`src/rtl/seg7_text_scroller.sv`:
```
// -----------------------------------------------------------------------------
// seg7_text_scroller
//  Multi-digit 7-segment text driver. Characters (6-bit codes) are appended to
//  a message buffer. A NUM_DIGITS-wide window of the message is shown on
//  parallel active-low segment outputs. Messages longer than the display
//  scroll circularly, one character every SCROLL_DIV clocks.
//
//  Optional feature macro: SEG7_SCROLL_BLINK_EN
//   When defined, this adds the blink_i port and the BLINK_DIV parameter.
//   While blink_i is high, the display alternates between ON and OFF (all
//   segments dark) every BLINK_DIV clocks.
//
//  Ports
//   clk_i        in   clock
//   rst_i        in   asynchronous active-high reset
//   wr_valid_i   in   append wr_char_i to the message
//   wr_char_i    in   6-bit character code
//   wr_ready_o   out  buffer can accept a write (combinational from clear_i)
//   clear_i      in   empty the message (wins over a same-cycle write)
//   scroll_en_i  in   enable scrolling
//   blink_i      in   blink the display (only with SEG7_SCROLL_BLINK_EN)
//   len_o        out  current message length
//   seg_o        out  per digit gfedcba, 0=ON; digit 0 (leftmost) in the MSBs
// -----------------------------------------------------------------------------
module seg7_text_scroller #(
   parameter int NUM_DIGITS = 4,
   parameter int DEPTH      = 16,
   parameter int SCROLL_DIV = 25_000_000
`ifdef SEG7_SCROLL_BLINK_EN
   ,
   parameter int BLINK_DIV  = 12_500_000
`endif
) (
   input  logic                         clk_i,
   input  logic                         rst_i,
   input  logic                         wr_valid_i,
   input  logic [5:0]                   wr_char_i,
   output logic                         wr_ready_o,
   input  logic                         clear_i,
   input  logic                         scroll_en_i,
`ifdef SEG7_SCROLL_BLINK_EN
   input  logic                         blink_i,
`endif
   output logic [$clog2(DEPTH+1)-1:0]   len_o,
   output logic [7*NUM_DIGITS-1:0]      seg_o
);

   localparam int LW = $clog2(DEPTH+1);
   localparam int IW = $clog2(DEPTH);
   localparam int SW = $clog2(SCROLL_DIV+1);
   localparam logic [SW-1:0] SCROLL_LAST = SW'(SCROLL_DIV-1);
   localparam logic [LW-1:0] DEPTH_L     = LW'(DEPTH);
   localparam logic [LW-1:0] DIGITS_L    = LW'(NUM_DIGITS);
   localparam logic [5:0]    CODE_BLANK  = 6'd63;

   // Fixed character map, active-low gfedcba.
   function automatic logic [6:0] f_glyph(input logic [5:0] code);
      logic [6:0] g;
      g = 7'h7F;
      case (code)
         6'd0:  g = 7'h40;  6'd1:  g = 7'h79;  6'd2:  g = 7'h24;  6'd3:  g = 7'h30;
         6'd4:  g = 7'h19;  6'd5:  g = 7'h12;  6'd6:  g = 7'h02;  6'd7:  g = 7'h78;
         6'd8:  g = 7'h00;  6'd9:  g = 7'h10;  6'd10: g = 7'h08;  6'd11: g = 7'h03;
         6'd12: g = 7'h46;  6'd13: g = 7'h21;  6'd14: g = 7'h06;  6'd15: g = 7'h0E;
         6'd16: g = 7'h42;  6'd17: g = 7'h09;  6'd18: g = 7'h79;  6'd19: g = 7'h61;
         6'd20: g = 7'h0A;  6'd21: g = 7'h47;  6'd22: g = 7'h2A;  6'd23: g = 7'h2B;
         6'd24: g = 7'h40;  6'd25: g = 7'h0C;  6'd26: g = 7'h18;  6'd27: g = 7'h2F;
         6'd28: g = 7'h12;  6'd29: g = 7'h07;  6'd30: g = 7'h41;  6'd31: g = 7'h63;
         6'd32: g = 7'h55;  6'd33: g = 7'h09;  6'd34: g = 7'h11;  6'd35: g = 7'h24;
         6'd36: g = 7'h7F;  6'd37: g = 7'h3F;  6'd38: g = 7'h77;
         default: g = 7'h7F;
      endcase
      return g;
   endfunction

   logic [5:0]              r_buf [DEPTH];
   logic [LW-1:0]           r_len;
   logic [LW-1:0]           r_offset;
   logic [SW-1:0]           r_scroll_cnt;
   logic [7*NUM_DIGITS-1:0] r_seg;
   logic                    r_live;     // low during reset and until the first edge after it

   logic                    w_wr_ready;
   logic                    w_wr_fire;
   logic                    w_scroll_active;
   logic                    w_blink_off_next;
   logic [7*NUM_DIGITS-1:0] w_window;

   assign w_wr_ready      = r_live && !clear_i && (r_len < DEPTH_L);
   assign w_wr_fire       = wr_valid_i && w_wr_ready;
   assign w_scroll_active = scroll_en_i && (r_len > DIGITS_L);

   assign wr_ready_o = w_wr_ready;
   assign len_o      = r_len;
   assign seg_o      = r_seg;

   // Message storage: no reset needed, len=0 masks stale contents.
   always_ff @(posedge clk_i) begin
      if (w_wr_fire) begin
         r_buf[r_len[IW-1:0]] <= wr_char_i;
      end
   end

   always_ff @(posedge clk_i or posedge rst_i) begin
      if (rst_i) begin
         r_len        <= '0;
         r_offset     <= '0;
         r_scroll_cnt <= '0;
         r_live       <= 1'b0;
      end else begin
         r_live <= 1'b1;
         if (clear_i) begin
            r_len        <= '0;
            r_offset     <= '0;
            r_scroll_cnt <= '0;
         end else begin
            if (w_wr_fire) begin
               r_len <= r_len + LW'(1);
            end
            if (r_len <= DIGITS_L) begin
               r_offset <= '0;
            end else if (w_scroll_active) begin
               if (r_scroll_cnt == SCROLL_LAST) begin
                  r_scroll_cnt <= '0;
                  r_offset     <= (r_offset == r_len - LW'(1)) ? '0 : r_offset + LW'(1);
               end else begin
                  r_scroll_cnt <= r_scroll_cnt + SW'(1);
               end
            end
         end
      end
   end

`ifdef SEG7_SCROLL_BLINK_EN
   localparam int BW = $clog2(BLINK_DIV+1);
   localparam logic [BW-1:0] BLINK_LAST = BW'(BLINK_DIV-1);

   logic [BW-1:0] r_blink_cnt;
   logic          r_blink_off;
   logic [BW-1:0] w_blink_cnt_next;

   always_comb begin
      w_blink_cnt_next = r_blink_cnt;
      w_blink_off_next = r_blink_off;
      if (!blink_i) begin
         w_blink_cnt_next = '0;
         w_blink_off_next = 1'b0;
      end else if (r_blink_cnt == BLINK_LAST) begin
         w_blink_cnt_next = '0;
         w_blink_off_next = !r_blink_off;
      end else begin
         w_blink_cnt_next = r_blink_cnt + BW'(1);
      end
   end

   always_ff @(posedge clk_i or posedge rst_i) begin
      if (rst_i) begin
         r_blink_cnt <= '0;
         r_blink_off <= 1'b0;
      end else begin
         r_blink_cnt <= w_blink_cnt_next;
         r_blink_off <= w_blink_off_next;
      end
   end
`else
   assign w_blink_off_next = 1'b0;
`endif

   // Window: one subtraction wraps offset+i because offset < len and i < len.
   generate
      for (genvar gi = 0; gi < NUM_DIGITS; gi++) begin : g_digit
         logic [LW:0]   w_sum;
         logic [LW:0]   w_wrap;
         logic [IW-1:0] w_idx;
         logic [5:0]    w_code;

         assign w_sum  = {1'b0, r_offset} + (LW+1)'(gi);
         assign w_wrap = (w_sum >= {1'b0, r_len}) ? w_sum - {1'b0, r_len} : w_sum;
         assign w_idx  = w_wrap[IW-1:0];

         always_comb begin
            w_code = CODE_BLANK;
            if (r_len <= DIGITS_L) begin
               if (LW'(gi) < r_len) begin
                  w_code = r_buf[gi];
               end
            end else begin
               w_code = r_buf[w_idx];
            end
         end

         assign w_window[7*(NUM_DIGITS-gi)-1 -: 7] = f_glyph(w_code);
      end
   endgenerate

   // Uses the next blink phase so that dropping blink_i restores the window
   // on the very next cycle.
   always_ff @(posedge clk_i or posedge rst_i) begin
      if (rst_i) begin
         r_seg <= '1;
      end else begin
         r_seg <= w_blink_off_next ? '1 : w_window;
      end
   end

endmodule
```
`config.mk`:
```
export PLATFORM = ihp-sg13g2
export DESIGN_NAME = seg7_text_scroller
export DESIGN_NICKNAME = d
export VERILOG_FILES = /design/src/rtl/seg7_text_scroller.sv
export SDC_FILE = /design/constraint.sdc
export NUM_CORES = 1
export LEC_CHECK = 0
export ABC_AREA = 1
export BUFFER_PORTS_ARGS = -buffer_cell sg13g2_buf_2
export CAP_MARGIN = 25
export CORE_ASPECT_RATIO = 1.75
export CORE_MARGIN = 20
export CORE_UTILIZATION = 53
export CTS_BUF_LIST = sg13g2_buf_4 sg13g2_buf_8
export DETAILED_ROUTE_END_ITERATION = 12
export PLACE_DENSITY = 0.7
export SYNTH_ARGS = -nofsm -noshare
export SYNTH_HDL_FRONTEND = slang
export SYNTH_SLANG_ARGS = --single-unit
```
`constraint.sdc`:
```
create_clock -name clk_i -period 6.7 [get_ports clk_i]
set_input_delay 1.005 -clock clk_i [delete_from_list [all_inputs] [get_ports clk_i]]
set_output_delay 1.005 -clock clk_i [all_outputs]
set_load 0.005 [all_outputs]
```
### After elaboration in Yosys (flattened, before gate mapping)

Memory sizes are Yosys's and may differ from the RTL's. A register that Yosys moved wholly into a read port is not among the register bits.
Cells that the tools add are included.

| operators by class | value |
|---|---|
| add/sub/neg operators | 11 |
| multiply operators | 0 |
| divide/modulo/power cells | 0 |
| magnitude comparators | 11 |
| equal/unequal tests | 3 |
| shifts and indexed selects | 0 |
| mux-type cells | 25 |
| bitwise logic cells | 0 |
| reductions and logical operators | 11 |

Operators by type and width:

| operator | count |
|---|---|
| $mux 25 | 4 |
| $mux 6 | 8 |
| $mux 5 | 7 |
| $add 25x1->25 const B | 1 |
| $eq 25x25->1 const B | 1 |
| $ge 6x5->1 | 3 |
| $mux 4 | 4 |
| $sub 4x4->4 | 4 |
| $add 5x2->6 const B | 2 |
| $add 5x1->5 const B | 2 |
| $lt 1x5->1 const A | 2 |
| $lt 2x5->1 const A | 2 |
| $add 5x1->6 const B | 1 |
| $reduce_bool 3->1 | 2 |
| $eq 5x5->1 | 1 |
| $ge 5x5->1 | 1 |
| $gt 5x3->1 const B | 1 |
| $le 5x3->1 const B | 1 |
| $lt 5x5->1 const B | 1 |
| $sub 5x1->5 const B | 1 |
| $logic_and 1x1->1 | 4 |
| $reduce_and 2->1 | 2 |
| $reduce_bool 2->1 | 2 |
| $mux 1 | 2 |
| other kinds (2) | 2 |

| storage, ports and cells | value |
|---|---|
| register bits | 36 |
| bits in latches | 0 |
| memory bits (writable) | 96 |
| ROM bits | 1792 |
| output and inout bits | 34 |
| logic and storage cells | 70 |
| memories | 5 |

Memories:

| name | words | bits a word | rd ports | clocked after memory_dff | write ports | line | source |
|---|---|---|---|---|---|---|---|
| (no name shown) | 64 | 7 | 1 | 1 | 0 | 60 | `case (code)` |
| (no name shown) | 64 | 7 | 1 | 1 | 0 | 60 |  |
| (no name shown) | 64 | 7 | 1 | 1 | 0 | 60 |  |
| (no name shown) | 64 | 7 | 1 | 1 | 0 | 60 |  |
| r_buf | 16 | 6 | 8 | 0 | 1 | 76 | `logic [5:0] r_buf [DEPTH];` |

### Depth between registers and ports, before layout

Gate-level depths: netlist of run 1.

| logic depth | value |
|---|---|
| depth in word-level cells | 7 |
| depth in mapped cells | 31 |
| depth with buffers taken out | 26 |

### Worst setup path after synthesis of run 1

OpenSTA, ideal clock, no wires.

| path | value |
|---|---|
| path type | in2out |
| start | input clear_i |
| end | output wr_ready_o |
| data arrival time | 1.197 ns |
| data required time | 5.695 ns |
| setup slack | 4.498 ns |
| stages on the path | 2 |
| cells stage by stage | inv_1 and3_1 |

| on the way | value |
|---|---|
| cells in the longest elaborated chain, start to end | 3 |

RTL lines:

| element | line | source |
|---|---|---|
| from (decl) | 39 | `input logic clear_i,` |
| $logic_not 1->1 | 89 | `assign w_wr_ready = r_live && !clear_i && (r_len < DEPTH_L);` |
| $logic_and 1x1->1 (2 in series) | 89 |  |
| to (decl) | 38 | `output logic wr_ready_o,` |

Every way passes these cells.

### Final worst setup path of run 1

| path | value |
|---|---|
| start | register r_offset[1] |
| end | register r_seg[9] (netlist: seg_o[9]) |

| on the way | value |
|---|---|
| cells in the longest elaborated chain, start to end | 5 |

RTL lines:

| element | line | source |
|---|---|---|
| from (decl) | 78 | `logic [LW-1:0] r_offset;` |
| from (signal assigned) | 125 | `r_offset <= (r_offset == r_len - LW'(1)) ? '0 : r_offset + LW'(1);` |
| $add 5x2->6 (*) | 177 | `assign w_sum = {1'b0, r_offset} + (LW+1)'(gi);` |
| $ge 6x5->1 or $sub 4x4->4 (tied branches) | 178 | `assign w_wrap = (w_sum >= {1'b0, r_len}) ? w_sum - {1'b0, r_len} : w_sum;` |
| $mux 4 (*) | 178 |  |
| $mem_v2 16x6 (*) | - |  |
| $mux 6 (*) | 183 | `if (r_len <= DIGITS_L) begin` |
| to (decl) | 80 | `logic [7*NUM_DIGITS-1:0] r_seg;` |

Every way passes the cells marked *; elsewhere a longest branch is shown, timed or not.
A chain may end at the register's enable or synchronous reset.

==> results.txt, run 1 <==
The number of warnings issued by yosys is 1. The proportion of power drawn by flip-flops and latches is 56.1%. The clock-pin slew on the worst setup and hold paths came out at 0.03 ns. The antenna diode count came out at 0.

The routed layout has 15,200 vias. The post-detailed-routing wire length came out at 63.7 mm. The cell area that synthesis handed to floorplanning was about 0.025 mm2.

The library cell used most frequently in the layout, excluding fill and tap cells, is nand2_1. The worst min-delay path category is reg -> reg. The number of clock sinks came out at 160.

The cell count after synthesis came out at 2,088. The run finished, with violations left. A synthesized cell averages 12.1 um2. The count of different cell masters after synthesis is 37. The tap cell instance count came out at 0. The slew at the pin closest to its max-slew limit came out at 0.605 ns. The number of cell rows came out at between 70 and 80.

The average via count per standard cell came out at 6.70. The first-pass GRT wire length is 95.6 mm. The violation count after the first detailed-route iteration is 1,593. The combinational group share of total power is 9.2%. By area, the combinational part of the netlist is dominated by simple AND/OR/NAND/NOR gates. The I/O pin total is 45. The number of hold buffers added after CTS was 0. Setup repair after global routing left no endpoint under its margin. Sequential cells were found to cover 31.1% of the synthesized design area.

The endpoint required time on the critical path is 6.88 ns. The remaining antenna violation count after routing is 0. The switching fraction of total power is between 10% and 20%. The weighted congestion reported at the end of routability-driven placement is ~0.6. The worst setup path is launched from a register.

The proportion of synthesized area in mux cells came out at 0%. The final sum of negative setup slack came out at 0 ns. The post-DP HPWL came out at about 52 mm. The post-synthesis xor/xnor area fraction came out at 0.864%.

Cell internal power was estimated by the tool at 1.92 mW. The relative max-transition margin is 75.9%. The number of port buffers came out at 44. The worst path needs 3.59 ns of the cycle, external delays included. The highest attainable clock frequency came out at 279 MHz. The initial antenna violation count is 0. After layout, the worst path uses 53.5% of the clock period. The total area inside the core boundary comes to 0.0467 mm2.

The via count of the first global-routing pass came out at about 13,000. The maximum root-to-sink buffer count is 3. Global routing consumed, over all layers together, 12.5% of the routing resources.

Of the total synthesized cell area, the portion taken by AND, OR, NAND and NOR gates is 34.9%. The first-pass detailed-route iteration total came out at 5. The worst-skew pair later-pin latency is 0.33 ns. The maximum number of pins on one net before global-route repair came out at 17. The layout filler cell count is 2,806. The register bit count reported by yosys came out at 160. The maximum net fanout on the critical path is 8. The area added between synthesis and finish came out at 3.11%.

The root buffer cell chosen for the clock tree is buf_8. The part of the total power dissipated in the clock network came out at 34.7%. TritonCTS built the clock tree.

The final reports fail on max-fanout violations. After clock tree synthesis, the setup repair step added 0 buffers. The final-report hold violation count came out at 0. The worst setup path is captured at a register. The worst hold-check slack is 0.287 ns. Max-cap violations in this run came to 0. The area of the die came out at 0.0673 mm2. The post-detailed-route DRC marker count came out at 0. Setup violations remaining at the end of the flow were counted as 0. The area fraction in compound gates after synthesis is 17.3%. The cell area power density came out at 91.4 mW/mm2. In the layout the commonest cells are nand2_1 (437), nand3_1 (313), o21ai_1 (269). The net switching component of the power is 456 uW. The static leakage came out at 1390 nW. The total overflow reported by the global router came out at 0. The worst setup path is of the reg -> reg kind. STA puts the critical path data arrival time at 3.77 ns. The post-cts resize count came out at 0.

Between clock sinks in the finished design, the worst skew comes to 0.0163 ns. The maximum vdd drop came out at 5.38 mV. The die height came out at 328 um.

The horizontal die dimension came out at roughly 200 um. The starting utilization of the core area is 54.0%. The deepest level of the CTS H-tree came out at 5. The share of layout cells above drive strength 1 is between 10% and 20%. The total CTS buffers came out at 49. The max-fanout violation count came out at 1. The max-slew violation count is 0. The wire length per cell after detailed routing is 28.1 um. The number of nets in the layout is around 2,300.
## sequential cells by signal, summed over array words and instances (netlist names)
signal,count
r_buf,96
seg_o,28
r_scroll_cnt,25
len_o,5
r_offset,5
r_live,1
## synth_stat cells, drive strengths merged
master / n / area (um2)
nand2: 508 / 3940
nand3: 313 / 2840
o21ai: 269 / 2440
inv: 237 / 1440
a21oi: 195 / 1810
buf: 162 / 2540
dfrbpq: 160 / 7840
nor2: 116 / 922
nor3: 38 / 374
nor2b: 26 / 254
nand2b: 15 / 158
xnor2: 11 / 160
nor4: 7 / 98.0
nand4: 6 / 65.3
and3: 5 / 63.5
xor2: 4 / 58.1
a21o: 3 / 38.1
a22oi: 3 / 32.5
and2: 3 / 27.2
nand3b: 3 / 38.1
a221oi: 2 / 29.0
or2: 1 / 9.07
tiehi: 1 / 7.26
## cells by family after synthesis
| family | count (synthesis) |
|---|---|
| XOR/XNOR | 15 |
| AND/OR/NAND/NOR | 1041 |
| other | 1 |
| AO/OA/AOI/OAI | 472 |
| buffers and inverters | 399 |
| flip-flops | 160 |
## power by group through the flow
stage / Clock (mW) / Sequential [mW] / Combinational [mW]
finish: 0.824 / 1.33 / 0.218
global route: 0.877 / 1.33 / 0.240
CTS: 0.838 / 1.33 / 0.212
detailed placement: 0 / 1.34 / 0.211
global placement: 0 / 1.34 / 0.208
floorplan: 0 / 1.33 / 0.177
## layout make-up
type	count	area [um2]	area share (%)
Clock buffer	49	1160	4.45
Inverter	237	1440	5.55
Timing Repair Buffer	192	1470	5.67
Tie cell	97	704	2.71
Multi-Input combinational cell	1528	13400	51.4
Sequential cell	160	7840	30.2
## critical path, cell delays in order (launching register included)
cell and delay, ns:
dfrbpq_1 0.24, buf_1 0.19, xor2_1 0.25, nand2_1 0.14, o21ai_1 0.11, nand2_2 0.09
a21oi_2 0.14, nand2_2 0.10, nand2_2 0.13, buf_1 0.19, buf_1 0.23, buf_1 0.19
buf_1 0.20, a21oi_1 0.10, o21ai_1 0.05, nand3_1 0.12, nand3_1 0.06, nand2_1 0.12
a21oi_2 0.11, buf_1 0.22, inv_4 0.07, nor2_2 0.09, nand2_1 0.07, nor2_2 0.08
inv_1 0.07, o21ai_1 0.09
## per-layer routing
metal / routed length [um] / global-route usage, % / part of all wire [%] / up-vias
Metal5: 70 / 0 / 0.11 / -
Metal2: 31300 / 34.6 / 49 / 6827
Metal4: 10700 / 3.54 / 17 / 24
Metal1: - / - / - / 7215
Metal3: 21600 / 14.7 / 34 / 1094
## through the flow
stage               cells  setup slack (ns)  cell area [um2]  power, mW  util (%)
global route         2263              2.78            26000       2.45      55.7
CTS                  2263              3.18            26000       2.38      55.7
global placement     2214              3.28            24800       1.55      53.2
finish               2263              3.11            26000       2.37      55.7
floorplan            2184              4.37            25900       1.51         -
detailed placement   2214              3.24            24800       1.55      53.2
## path summary, 6_finish.rpt
kind                         startpoint            to  slack (ns)  cells past startpoint
hold reg to reg            r_buf[11][1]  r_buf[11][1]        0.29                      2
min in group asynchronous         rst_i      seg_o[2]        1.00                      2
hold / removal             r_buf[11][1]  r_buf[11][1]        0.29                      2
setup / recovery            r_offset[1]      seg_o[9]        3.11                     25
setup reg to reg            r_offset[1]      seg_o[9]        3.11                     25
max in group asynchronous         rst_i     seg_o[18]        5.05                      5
Note: power is estimated with default switching activity, not from simulation.
==> run 2: changes to the inputs <==
PLACE_DENSITY = 0.73   (was 0.7)
clock period = 3 ns   (was 6.7 ns; I/O delays follow)
==> results.txt, run 2 (synthesis results as in run 1) <==
The first-pass GRT wire length came out at 98.3 mm (was 95.6 mm). The maximum clock skew at final layout came out at 0.0133 ns (was 0.0163 ns). The data arrival time of the critical path is 3.04 ns (was 3.77 ns). The die height is 328 um (unchanged).

The final-report hold violation count came to 0 (unchanged). The tap cell instance count is 0 (unchanged). The final cell utilization of the core is 57.5% (was 55.7%).

The maximum number of pins on one net before global-route repair is 17 (unchanged). The highest attainable clock frequency is 352 MHz (was 279 MHz). The area added between synthesis and finish came to 6.50% (was 3.11%). The post-detailed-routing wire length came out at 66.2 mm (was 63.7 mm). The count of buffering cells on the critical path with inverters included was 6 (was 8). The number of nets in the layout is 2,350 (was 2,276). The I/O pin total is 45 (unchanged). The max-fanout violation count is 1 (unchanged). The static leakage is 1340 nW (was 1390 nW). The total CTS buffers came out at 49 (unchanged). The total of max-cap violations came out at 0 (unchanged).

The max-slew violation count was 0 (unchanged). The maximum vdd drop came out at 7.50 mV (was 5.38 mV). The initial antenna violation count came to 0 (unchanged). The area of the die came out at 0.0673 mm2 (unchanged). The critical path start-end classification is reg -> reg (unchanged).

The maximum net fanout on the critical path is 8 (unchanged). The setup slack at placement is -0.0153 ns (was 3.24 ns). The worst-case setup margin in the final layout is 0.159 ns (was 3.11 ns). The average via count per standard cell came out at 6.74 (was 6.70).

The overall via count from detail_route is 15,800 (was 15,200). The final cell area excluding filler cells is 0.0268 mm2 (was 0.0260 mm2). The violation count after the first detailed-route iteration was 1,524 (was 1,593). The maximum root-to-sink buffer count came out at 3 (unchanged). The library cell appearing most often on the critical path was nand2_2 (was buf_1). The total overflow reported by the global router came out at 0 (unchanged). The worst min-delay path category was reg -> reg (unchanged). The relative max-transition margin is 80.5% (was 75.9%). The slew at the pin closest to its max-slew limit is 0.489 ns (was 0.605 ns). The starting utilization of the core area was 54.0% (unchanged). The cell with the largest stage delay on the worst path was dfrbpq_2 (was xor2_1). The final sum of negative setup slack is 0 ns (unchanged). The overall power came out at 5.36 mW (was 2.37 mW).

The number of clock sinks is 160 (unchanged). The wire length per cell after detailed routing is 28.3 um (was 28.1 um). The minimum clock period is 2.84 ns (was 3.59 ns).

The number of port buffers came out at 44 (unchanged). The final-report setup violation count is 0 (unchanged). The post-DP HPWL is 54.0 mm (was 52.1 mm).

The core outline area came to 0.0467 mm2 (unchanged). The weighted congestion reported at the end of routability-driven placement was 0.631 (was 0.614). The cell class contributing the biggest share of worst-path delay is simple AND/OR/NAND/NOR gates (was buffers and inverters).

The startpoint class of the critical path was a register (unchanged). The remaining antenna violation count after routing came out at 0 (unchanged). The share of layout cells above drive strength 1 is 13.1% (was 10.8%). Leading cell types in the layout, fill and taps excluded: nand2_1 (428), nand3_1 (313), o21ai_1 (269) (was nand2_1 (437), nand3_1 (313), o21ai_1 (269)). The root buffer cell is buf_8 (unchanged). The deepest level of the CTS H-tree is 5 (unchanged). The endpoint required time on the critical path came out at 3.20 ns (was 6.88 ns). Violations in the final reports: max-fanout violations (unchanged). The final cell count without fillers is 2,337 (was 2,263). Result of the run: finished, violations left (unchanged).

The clock-pin slew on the worst setup and hold paths came to 0.02 ns (was 0.03 ns). The hold buffer count at CTS came out at 0 (unchanged). The number of flip-flops under the largest register name is 96 (unchanged). The clock tree from TritonCTS is done (unchanged).

The worst-skew pair later-pin latency came out at 0.33 ns (about the same). The number of placed instances with taps included came to 2,272 (was 2,214). The post-detailed-route DRC marker count is 0 (unchanged). The horizontal die dimension came out at 205 um (unchanged).

The placed standard-cell area is 0.0255 mm2 (was 0.0248 mm2). The first-pass detailed-route iteration total is 5 (unchanged). The number of cell rows is 75 (unchanged). The part of the cycle the worst path needs is 94.7% (was 53.5%).

The global-route usage over all layers is 12.9% (was 12.5%). The antenna diode count is 0 (unchanged). The via count of the first global-routing pass came out at 13,900 (was 13,500). The most common cell after layout, fill and taps aside is nand2_1 (unchanged). The largest stage delay on the critical path was 0.23 ns (was 0.25 ns). The endpoint type of the worst setup path is a register (unchanged).

The worst hold-check slack is 0.287 ns (about the same). The cell area power density came out at 200 mW/mm2 (was 91.4 mW/mm2).
==> run 2: area by class of cell <==
type	instances	area, um2
tie cells	97	704
repair buffers	266	2280
flip-flops and latches	160	7850
clock buffers	49	1160
multi-input cells	1528	13400
fillers	2764	19800
inverters	237	1440
==> run 2: path summary, 6_finish.rpt <==
kind / startpoint / endpoint / slack [ns] / cells after the start
max: r_offset[1] / seg_o[20] / 0.16 / 26
min in group asynchronous: rst_i / r_scroll_cnt[5] / 0.45 / 2
max in group asynchronous: rst_i / seg_o[17] / 2.05 / 4
min reg2reg: r_scroll_cnt[21] / r_scroll_cnt[21] / 0.29 / 1
max reg2reg: r_offset[1] / seg_o[20] / 0.16 / 26
min: r_scroll_cnt[21] / r_scroll_cnt[21] / 0.29 / 1
==> run 2: timing repair <==
item	CTS	global route
endpoints found under the hold margin	0	0
gates resized for setup	2	25
endpoints found under the setup margin	11	28
pin swaps	0	5
setup buffers	1	15
==> run 2: worst register-to-register path, stage by stage, from the launching register on <==
cell and delay (ns):
dfrbpq_2 0.23, buf_2 0.13, nand3_1 0.13, buf_1 0.12, nor2_1 0.07, xnor2_1 0.09, nor2_1 0.09, nor2_2 0.05
nand2_2 0.06, nand2_2 0.09, nand2_2 0.05, nand2_2 0.09, inv_2 0.12, buf_1 0.18, a21oi_1 0.10, o21ai_1 0.05
nand3_1 0.20, nand3_1 0.14, nand3_1 0.12, nand2_2 0.14, inv_4 0.08, buf_1 0.11, a21oi_1 0.10, nand2_1 0.08
nand2_2 0.05, nand2_2 0.04, nand2_2 0.03
==> run 2: power breakdown <==
| group | internal (mW) | switching, mW |
|---|---|---|
| registers | 2.94 | 0.0335 |
| clock network | 1.19 | 0.667 |
| logic | 0.171 | 0.354 |
| total | 4.30 | 1.05 |
==> run 2: layer usage <==
layer	vias up	wire length, um	global-route usage, %
Metal5	-	79	0
Metal4	24	12700	4.87
Metal3	1283	22400	15.0
Metal2	7093	31000	34.6
Metal1	7354	-	-
==> run 3: changes to the inputs <==
--- a/config.mk
+++ b/config.mk
@@ -14,5 +14,5 @@
 export CTS_BUF_LIST = sg13g2_buf_4 sg13g2_buf_8
 export DETAILED_ROUTE_END_ITERATION = 12
-export PLACE_DENSITY = 0.73
+export PLACE_DENSITY = 0.7
 export SYNTH_ARGS = -nofsm -noshare
 export SYNTH_HDL_FRONTEND = slang
==> constraint.sdc (replaced) <==
create_clock -name clk_i -period 2.95 [get_ports clk_i]
set_input_delay 0.295 -clock clk_i [delete_from_list [all_inputs] [get_ports clk_i]]
set_output_delay 0.295 -clock clk_i [all_outputs]
set_load 0.005 [all_outputs]
==> results.txt, run 3 (synthesis results as in run 1) <==
The via count of the first global-routing pass came out at 13,600 (was 13,900). The max-slew violation count is 0 (unchanged). The number of clock sinks is 160 (unchanged). The violation count after the first detailed-route iteration came out at 1,716 (was 1,524). The endpoint type of the worst setup path is a register (unchanged). The largest stage delay on the critical path came out at 0.30 ns (was 0.23 ns). The endpoint required time on the critical path is 3.15 ns (was 3.20 ns). The cell with the largest stage delay on the worst path was o21ai_1 (was dfrbpq_2). The highest attainable clock frequency is 360 MHz (was 352 MHz). The total of max-cap violations is 0 (unchanged). The hold-critical path endpoint is r_buf[15][4] (was r_scroll_cnt[21]). The first-pass GRT wire length came out at 96.9 mm (was 98.3 mm).

The worst reg2reg path depth was 22 (was 26). The part of the total power dissipated in the clock network came out at 34.6% (was 34.7%). Violations in the final reports: max-fanout violations (unchanged).

The clock tree from TritonCTS is done (unchanged). The combinational group share of total power came out at 9.9% (was 9.8%). The origin of the critical flop-to-flop path is r_offset[1] (unchanged). The final sum of negative setup slack is 0 ns (unchanged).

The post-detailed-route DRC marker count came out at 0 (unchanged). The Metal2 track utilization from global routing is 35.7% (was 34.6%). The area of the die came out at 0.0673 mm2 (unchanged). The deepest level of the CTS H-tree is 5 (unchanged). The number of flip-flops under the largest register name is 96 (unchanged).

The maximum number of pins on one net before global-route repair came out at 17 (unchanged). The overall power came out at 5.44 mW (was 5.36 mW). The maximum root-to-sink buffer count came out at 3 (unchanged). The part of the cycle the worst path needs was 94.2% (was 94.7%). The worst hold-check slack came to 0.149 ns (was 0.287 ns).

The global-route usage over all layers came to 12.8% (was 12.9%). The switching fraction of total power is 19.5% (was 19.7%). The total CTS buffers was 49 (unchanged). The first-pass detailed-route iteration total came out at 5 (unchanged). The overall via count from detail_route came out at 15,700 (was 15,800). The post-DP HPWL is 53.4 mm (was 54.0 mm).

The cell area power density came out at 201 mW/mm2 (was 200 mW/mm2). The worst-case setup margin in the final layout is 0.172 ns (was 0.159 ns). The setup slack of the worst register-to-register path came out at 0.17 ns (was 0.16 ns). The average via count per standard cell was 6.63 (was 6.74). The critical hold path startpoint was wr_char_i[4] (was r_scroll_cnt[21]). The max-fanout violation count came out at 1 (unchanged).

The number of nets in the layout is 2,381 (was 2,350). The worst-skew pair later-pin latency came out at 0.33 ns (about the same). The Metal3 demand-to-capacity share in global routing is 15.2% (was 15.0%).

Result of the run: finished, violations left (unchanged). The minimum clock period is 2.78 ns (was 2.84 ns). The setup slack at placement was -0.0424 ns (was -0.0153 ns). Leading cell types in the layout, fill and taps excluded: nand2_1 (431), nand3_1 (313), o21ai_1 (269) (was nand2_1 (428), nand3_1 (313), o21ai_1 (269)).

The tap cell instance count is 0 (unchanged). The clock-pin slew on the worst setup and hold paths came to 0.03 ns (was 0.02 ns). The maximum net fanout on the critical path was 8 (unchanged). Walking the worst path, the cells encountered are buf_2 > xnor2_1 > nor2_2 > o21ai_1 > buf_2 > nand2_1 > nand2_1 > nand2_2 > nand2_2 > o21ai_1 > inv_2 > buf_2 > nand3_1 > nand3_1 > nand3_1 > nand2_2 > nor2_2 > nand2_2 > nand2_1 > nand2_1 > a21oi_1 > a21oi_1.

The hold buffer count at CTS is 0 (unchanged). The root buffer cell was buf_8 (unchanged). The critical path start-end classification is reg -> reg (unchanged).

The number of placed instances with taps included is 2,293 (was 2,272). Setup repair after global routing could not meet its margin everywhere. The relative max-transition margin came out at 79.1% (was 80.5%). The most utilized layer in the global route result is Metal2 (unchanged).

The total overflow reported by the global router came out at 0 (unchanged). The I/O pin total came out at 45 (unchanged). The net switching component of the power is 1.06 mW (was 1.05 mW).

The final-report hold violation count came out at 0 (unchanged). The terminus of the critical flop-to-flop path is seg_o[6] (was seg_o[20]). The starting utilization of the core area came to 54.0% (unchanged).

The static leakage is 1320 nW (was 1340 nW). The worst min-delay path category is in -> reg (was reg -> reg). The wire length per cell after detailed routing came to 27.8 um (was 28.3 um).

The proportion of power drawn by flip-flops and latches is 55.5% (about the same). The number of port buffers is 44 (unchanged). The antenna diode count came out at 0 (unchanged). The Metal4 track demand over resource is 3.16% (was 4.87%). The weighted congestion reported at the end of routability-driven placement came out at 0.602 (was 0.631). The core outline area came out at 0.0467 mm2 (unchanged). The number of cell rows came out at 75 (unchanged). The number of cells traversed by the worst hold path came to 3 (was 1). The data arrival time of the critical path is 2.97 ns (was 3.04 ns). The share of layout cells above drive strength 1 is 13.5% (was 13.1%). The slew at the pin closest to its max-slew limit is 0.524 ns (was 0.489 ns).

The initial antenna violation count is 0 (unchanged). The internal cell power came out at 4.38 mW (was 4.30 mW). The startpoint class of the critical path is a register (unchanged). The die height came to 328 um (unchanged). The most common cell after layout, fill and taps aside is nand2_1 (unchanged).

The post-detailed-routing wire length came out at 65.8 mm (was 66.2 mm). The maximum vdd drop came to 6.48 mV (was 7.50 mV). The final-report setup violation count is 0 (unchanged). The final cell count without fillers is 2,368 (was 2,337). The area added between synthesis and finish came out at 7.68% (was 6.50%). The horizontal die dimension was 205 um (unchanged). The remaining antenna violation count after routing came out at 0 (unchanged). The maximum clock skew at final layout was 0.0121 ns (was 0.0133 ns).
==> run 3: cell count changes in the layout (fill, tap and decap cells not counted), moves of 3 or more <==
cell	before	now
buf_1	176	192
nand2_1	428	431
nand2_2	80	77
buf_2	74	79
buf_4	5	16
==> run 3: how the worst max path moves through the flow <==
stage	from	end	slack, ns	cells past startpoint
3_3_place_gp	r_offset[2]	seg_o[6]	0.02	21
5_1_grt	r_offset[1]	seg_o[21]	-0.03	26
2_1_floorplan	r_offset[1]	seg_o[10]	0.77	25
6_report	r_offset[1]	seg_o[6]	0.17	22
4_1_cts	r_offset[1]	seg_o[10]	0.02	24
3_5_place_dp	r_offset[2]	seg_o[6]	-0.04	21
==> run 3: final cells by class <==
cell class	instances	area, um2
clock buffer	49	1160
fill	2777	19600
inverter	237	1440
multi-input combinational	1528	13400
sequential	160	7850
tie	97	704
timing repair buffer	297	2580
==> run 3: critical path, delay by kind of cell, from the launching register on <==
kind | cells | cell delay [ns]
compound gates | 4 | 0.53
xor+xnor | 1 | 0.13
buf+inv | 4 | 0.56
flops | 1 | 0.25
simple gates | 13 | 1.17
==> run 3: metrics by stage <==
stage | util, % | instance area (um2)
after detailed placement | 54.9 | 25600
after floorplan | - | 25900
final | 58.1 | 27100
after CTS | 57.5 | 26800
after global placement | 54.9 | 25600
after global routing | 58.1 | 27100
==> run 3: timing repair <==
action                                  in CTS  in global routing
endpoints found under the setup margin       5                 28
pin swaps                                    2                  9
cloned                                       0                  0
resized for setup                            0                 32
setup buffers                                3                 23
==> run 3: power groups by stage <==
stage / Sequential, mW / Clock [mW] / Combinational, mW
after floorplan: 3.03 / 0 / 0.401
after global placement: 3.05 / 0 / 0.505
after detailed placement: 3.05 / 0 / 0.513
after CTS: 3.02 / 1.90 / 0.516
after global routing: 3.02 / 2.00 / 0.583
final: 3.02 / 1.88 / 0.537
==> run 3: metal layers <==
layer | up-vias | routed length (um)
Metal1 | 7418 | -
Metal4 | 30 | 11000
Metal3 | 1192 | 22400
Metal5 | - | 141
Metal2 | 7056 | 32200
